==> config.mk <==
export PLATFORM = ihp-sg13g2
export DESIGN_NAME = spi_sclk_gen
export DESIGN_NICKNAME = d
export VERILOG_FILES = /design/src/rtl/spi_clk_pkg.sv /design/src/rtl/sclk_edge_detect.sv /design/src/rtl/spi_sclk_gen.sv
export SDC_FILE = /design/constraint.sdc
export NUM_CORES = 1
export LEC_CHECK = 0
export BUFFER_PORTS_ARGS = -buffer_cell sg13g2_buf_2
export CAP_MARGIN = 10
export CORE_AREA = 20 20 83 86
export CTS_BUF_LIST = sg13g2_buf_4 sg13g2_buf_8
export CTS_CLUSTER_SIZE = 7
export DETAILED_ROUTE_END_ITERATION = 8
export DIE_AREA = 0 0 103 106
export PLACE_DENSITY = 0.44
export REMOVE_ABC_BUFFERS = 1
export SLEW_MARGIN = 20
export SYNTH_ARGS = -nofsm -noshare
export SYNTH_HDL_FRONTEND = slang
export SYNTH_HIERARCHICAL = 1
export SYNTH_SLANG_ARGS = --single-unit
==> constraint.sdc <==
create_clock -name clk -period 1.3 [get_ports clk]
set_clock_uncertainty 0.05 [all_clocks]
set_input_delay 0.065 -clock clk [delete_from_list [all_inputs] [get_ports clk]]
set_output_delay 0.065 -clock clk [all_outputs]
set_load 0.02 [all_outputs]
==> src/rtl/spi_clk_pkg.sv <==
// Shared widths and helpers for the SPI serial-clock generator.
package spi_clk_pkg;

  // Width of the divider select input.
  localparam int DIV_W = 3;
  // Width of the half-period counter (largest half-period is 128 clk cycles).
  localparam int CNT_W = 7;

  // Terminal count of the half-period counter: 2^div - 1.
  // Computed one bit wider so div = 7 does not overflow before the decrement.
  function automatic logic [CNT_W-1:0] half_period(input logic [DIV_W-1:0] div);
    logic [CNT_W:0] w_pow;
    logic [CNT_W:0] w_dec;
    w_pow = {{CNT_W{1'b0}}, 1'b1} << div;
    w_dec = w_pow - {{CNT_W{1'b0}}, 1'b1};
    return w_dec[CNT_W-1:0];
  endfunction

endpackage

==> src/rtl/sclk_edge_detect.sv <==
// Rising/falling edge strobes for a registered signal, gated by a
// registered run qualifier so forced level changes while idle (or at the
// moment of leaving run) never produce a strobe.
module sclk_edge_detect (
  input  logic clk,
  input  logic rst,
  input  logic sig,
  input  logic run,
  output logic pe,
  output logic ne
);

  logic r_sig_q;
  logic r_run_q;

  // Delay the signal and the run qualifier by one clk cycle.
  always_ff @(posedge clk or negedge rst) begin
    if (!rst) begin
      r_sig_q <= 1'b0;
      r_run_q <= 1'b0;
    end else begin
      r_sig_q <= sig;
      r_run_q <= run;
    end
  end

  // Both inputs are flop outputs, so these strobes are glitch-free and
  // can never be high together.
  assign pe = sig & ~r_sig_q & r_run_q;
  assign ne = ~sig & r_sig_q & r_run_q;

endmodule

==> src/rtl/spi_sclk_gen.sv <==
// SPI serial-clock generator: divides clk by 2^(divider+1) while chip
// select is low, idles at cpol otherwise, and emits one-cycle edge strobes
// that coincide with the new sclk level.
// Optional feature: define SPI_SCLK_CS_SYNC_EN to pass cs through a
// 2-flop synchronizer (adds 2 cycles to both run entry and run exit).
module spi_sclk_gen
  import spi_clk_pkg::*;
(
  input  logic             clk,
  input  logic             rst,
  input  logic [DIV_W-1:0] divider,
  input  logic             cpol,
  input  logic             cs,
  output logic             sclk,
  output logic             sclk_pe,
  output logic             sclk_ne
);

  logic             w_cs_eff;
  logic             w_run;
  logic [CNT_W-1:0] w_limit;
  logic [CNT_W-1:0] r_cnt;
  logic             r_sclk;

`ifdef SPI_SCLK_CS_SYNC_EN
  logic r_cs_s1;
  logic r_cs_s2;

  // Two-flop synchronizer; resets to the idle (deselected) level.
  always_ff @(posedge clk or negedge rst) begin
    if (!rst) begin
      r_cs_s1 <= 1'b1;
      r_cs_s2 <= 1'b1;
    end else begin
      r_cs_s1 <= cs;
      r_cs_s2 <= r_cs_s1;
    end
  end

  assign w_cs_eff = r_cs_s2;
`else
  assign w_cs_eff = cs;
`endif

  assign w_run   = ~w_cs_eff;
  assign w_limit = half_period(divider);

  // Half-period counter and sclk register. Idle forces sclk to cpol and
  // clears the count; cpol is therefore only observed while idle. If the
  // divider shrinks below the current count mid-run, the counter simply
  // runs on and wraps through zero before matching again.
  always_ff @(posedge clk or negedge rst) begin
    if (!rst) begin
      r_cnt  <= '0;
      r_sclk <= 1'b0;
    end else if (w_cs_eff) begin
      r_cnt  <= '0;
      r_sclk <= cpol;
    end else if (r_cnt == w_limit) begin
      r_cnt  <= '0;
      r_sclk <= ~r_sclk;
    end else begin
      r_cnt  <= r_cnt + CNT_W'(1);
    end
  end

  assign sclk = r_sclk;

  sclk_edge_detect u_edge (
    .clk (clk),
    .rst (rst),
    .sig (r_sclk),
    .run (w_run),
    .pe  (sclk_pe),
    .ne  (sclk_ne)
  );

endmodule

==> impl_metrics.env <==
export IMPL_crit_start="r_cnt[0]$_DFF_PN0_"
export IMPL_cp_max_fo=6
export IMPL_clock_fmax_ghz=0.864
export IMPL_via_per_inst=5.84
export IMPL_fin_crit_sh_pct=89.0
export IMPL_drt_iter0_markers=16
export IMPL_avgSynthCellArea_sq_um=16.2
export IMPL_peakVddDrop_mv=2.57
export IMPL_core_rowCount=16
export IMPL_port_buffers=9
export IMPL_vias=438
export IMPL_clk_pin_slew_worst_paths_ps=40
export IMPL_grtUsageTotal_pct=2.47
export IMPL_grt_pass1_vias=472
export IMPL_place_gp_congestion=0.498
export IMPL_overflow=0
export IMPL_post_drt_wl_per_cell_um=21.6
export IMPL_tightest_slew_ps=176
export IMPL_grt_max_degree=9
export IMPL_drc=0
export IMPL_power_leakage_nw=169
export IMPL_required_ps=1290
export IMPL_seq_area_frac_synth_pct=48.8
export IMPL_cts_root_buf="buf_4"
export IMPL_ctsResizeCount=0
export IMPL_rr_startpoint="r_cnt[0]$_DFF_PN0_"
export IMPL_combPwrFrac_pct=9.6
export IMPL_end_kind="flop"
export IMPL_crit_arrival_ps=1140
export IMPL_rr_worst_depth=6
export IMPL_ctsLongestPathBuffers=2
export IMPL_start_util_pct=26.6
export IMPL_p_seq_share_pct=68.1
export IMPL_relSlewSlack_pct=93.0
export IMPL_io_pins=10
export IMPL_ant_nets=0
export IMPL_taps=0
export IMPL_cts_tree="done"
export IMPL_outcome="complete, no violations"
export IMPL_drv_fanout=0
export IMPL_endpoint="sclk$_DFFE_PN0P_"
export IMPL_r2r_end="sclk$_DFFE_PN0P_"
export IMPL_fin_util_pct=30.1
export IMPL_grt_antenna_before_repair=0
export IMPL_r2r_slack_ps=140
export IMPL_numCtsBuffers=3
export IMPL_post_route_min_period_ps=1160
export IMPL_drive_gt1_share_pct=20.0
export IMPL_syn_inst=62
export IMPL_setup_viol=0
export IMPL_syn_area_sq_mm=0.00100
export IMPL_htree_levels=1
export IMPL_hp_class="primary input to flop"
export IMPL_final_max_slew_viol_count=0
export IMPL_dpl_hpwl_mm=1.31
export IMPL_first_pass_iters=3
export IMPL_final_common_cell="dfrbpq_1"
export IMPL_final_cell_mix="dfrbpq_1, nor2_1, buf_2"
export IMPL_fin_tns_setup_ps=0
export IMPL_path_class="flop to flop"
export IMPL_internal_power_uw=549
export IMPL_yosys_register_bits=10
export IMPL_start_kind="flop"
export IMPL_die_w_um=103
export IMPL_synth_cell_types=21
export IMPL_drv_cap=0
export IMPL_synth_warnings=4
export IMPL_rsz0062_at_grt="false"
export IMPL_die_y_um=106
export IMPL_area_growth_pct=13.4
export IMPL_holdPathStages=3
export IMPL_power_density_mw_per_mm2=575
export IMPL_clock_latency_ps=160
export IMPL_fin_nets=84
export IMPL_cts_sinks=10
export IMPL_grt_first_pass_wirelength_mm=2.83
export IMPL_finalHoldViolCount=0
export IMPL_netSwitchingFraction_pct=16.1
export IMPL_die_area_sq_mm=0.0109
export IMPL_n_antenna_cell=0
export IMPL_core_sq_mm=0.00377
export IMPL_power_share_clock_pct=22.3
export IMPL_routed_wl_mm=1.62
export IMPL_switchingPower_uw=105
layer usage:
| layer | vias up | global-route usage, % | wire [um] |
|---|---|---|---|
| Metal5 | - | 0 | 0 |
| Metal1 | 240 | - | - |
| Metal4 | 0 | 0 | 0 |
| Metal3 | 0 | 4.28 | 756 |
| Metal2 | 198 | 5.79 | 863 |
registers in the layout, indices dropped and copies added (netlist names):
register        cells
r_cnt               7
sclk                1
u_edge/r_run_q      1
u_edge/r_sig_q      1
power by group through the flow:
| stage | sequential (mW) | combinational [mW] | clock [mW] |
|---|---|---|---|
| after detailed placement | 0.450 | 0.0615 | 0 |
| final | 0.446 | 0.0631 | 0.146 |
| after floorplan | 0.450 | 0.0352 | 0 |
| after CTS | 0.446 | 0.0637 | 0.153 |
| after global placement | 0.450 | 0.0624 | 0 |
| after global routing | 0.447 | 0.0710 | 0.164 |
worst min-delay path by stage:
stage,startpoint,end
after global placement,cs,u_edge/r_run_q$_DFF_PN0_
after floorplan,cs,u_edge/r_run_q$_DFF_PN0_
after global routing,cpol,sclk$_DFFE_PN0P_
after CTS,cpol,sclk$_DFFE_PN0P_
final,cpol,sclk$_DFFE_PN0P_
after detailed placement,cs,u_edge/r_run_q$_DFF_PN0_
synth_stat cells (all sizes together):
master | instances | share of area, %
buf | 1 | 1.4
a221oi | 1 | 1.4
dfrbpq | 10 | 49
nand2 | 3 | 2.5
and3 | 2 | 2.5
nor2b | 3 | 2.7
nand3b | 2 | 2.5
o21ai | 7 | 6.3
a22oi | 2 | 2.2
and2 | 1 | 0.90
inv | 6 | 3.8
nand2b | 2 | 1.8
xnor2 | 4 | 5.8
xor2 | 3 | 4.3
nand3 | 2 | 1.8
or2 | 2 | 1.8
nor2 | 9 | 6.5
nor3 | 1 | 1.6
nor4 | 1 | 1.1
area by class of cell:
class / instances / area [sq um]
Fill cell: 256 / 2640
Inverter: 6 / 38.1
Timing Repair Buffer: 11 / 105
Sequential cell: 10 / 490
Multi-Input combinational cell: 45 / 461
Clock buffer: 3 / 43.5
through the flow:
step | setup WS (ps) | total power, mW | cell area (sq um) | std cells | hold WS, ps
floorplan | 254 | 0.485 | 989 | 61 | 82.2
global placement | 182 | 0.513 | 1080 | 71 | 168
detailed placement | 158 | 0.512 | 1080 | 71 | 164
CTS | 143 | 0.662 | 1140 | 75 | 12.4
global route | 32.5 | 0.682 | 1140 | 75 | 27.6
finish | 143 | 0.655 | 1140 | 75 | 17.0
worst max-delay path, cell delays in order, from the launching register on:
cell and delay, ps:
dfrbpq_1 220, and2_1 180, and3_1 150, a22oi_1 50
nand3b_1 160, xor2_1 130, o21ai_1 90
cell families (layout without fill, tap and decap cells):
logic type,count (synthesis),after routing,share of synthesized area (%)
flops,10,10,48.8
xor+xnor,7,7,10.1
buf+inv,7,20,5.24
simple gates,28,28,25.9
compound gates,10,10,9.94
repair_timing:
| action | in CTS | in global routing |
|---|---|---|
| hold buffers | 1 | 0 |
| endpoints found under the hold margin | 1 | 0 |
| setup buffers | 0 | 0 |
| endpoints found under the setup margin | 0 | 0 |
(Power assumes the default switching activity.)
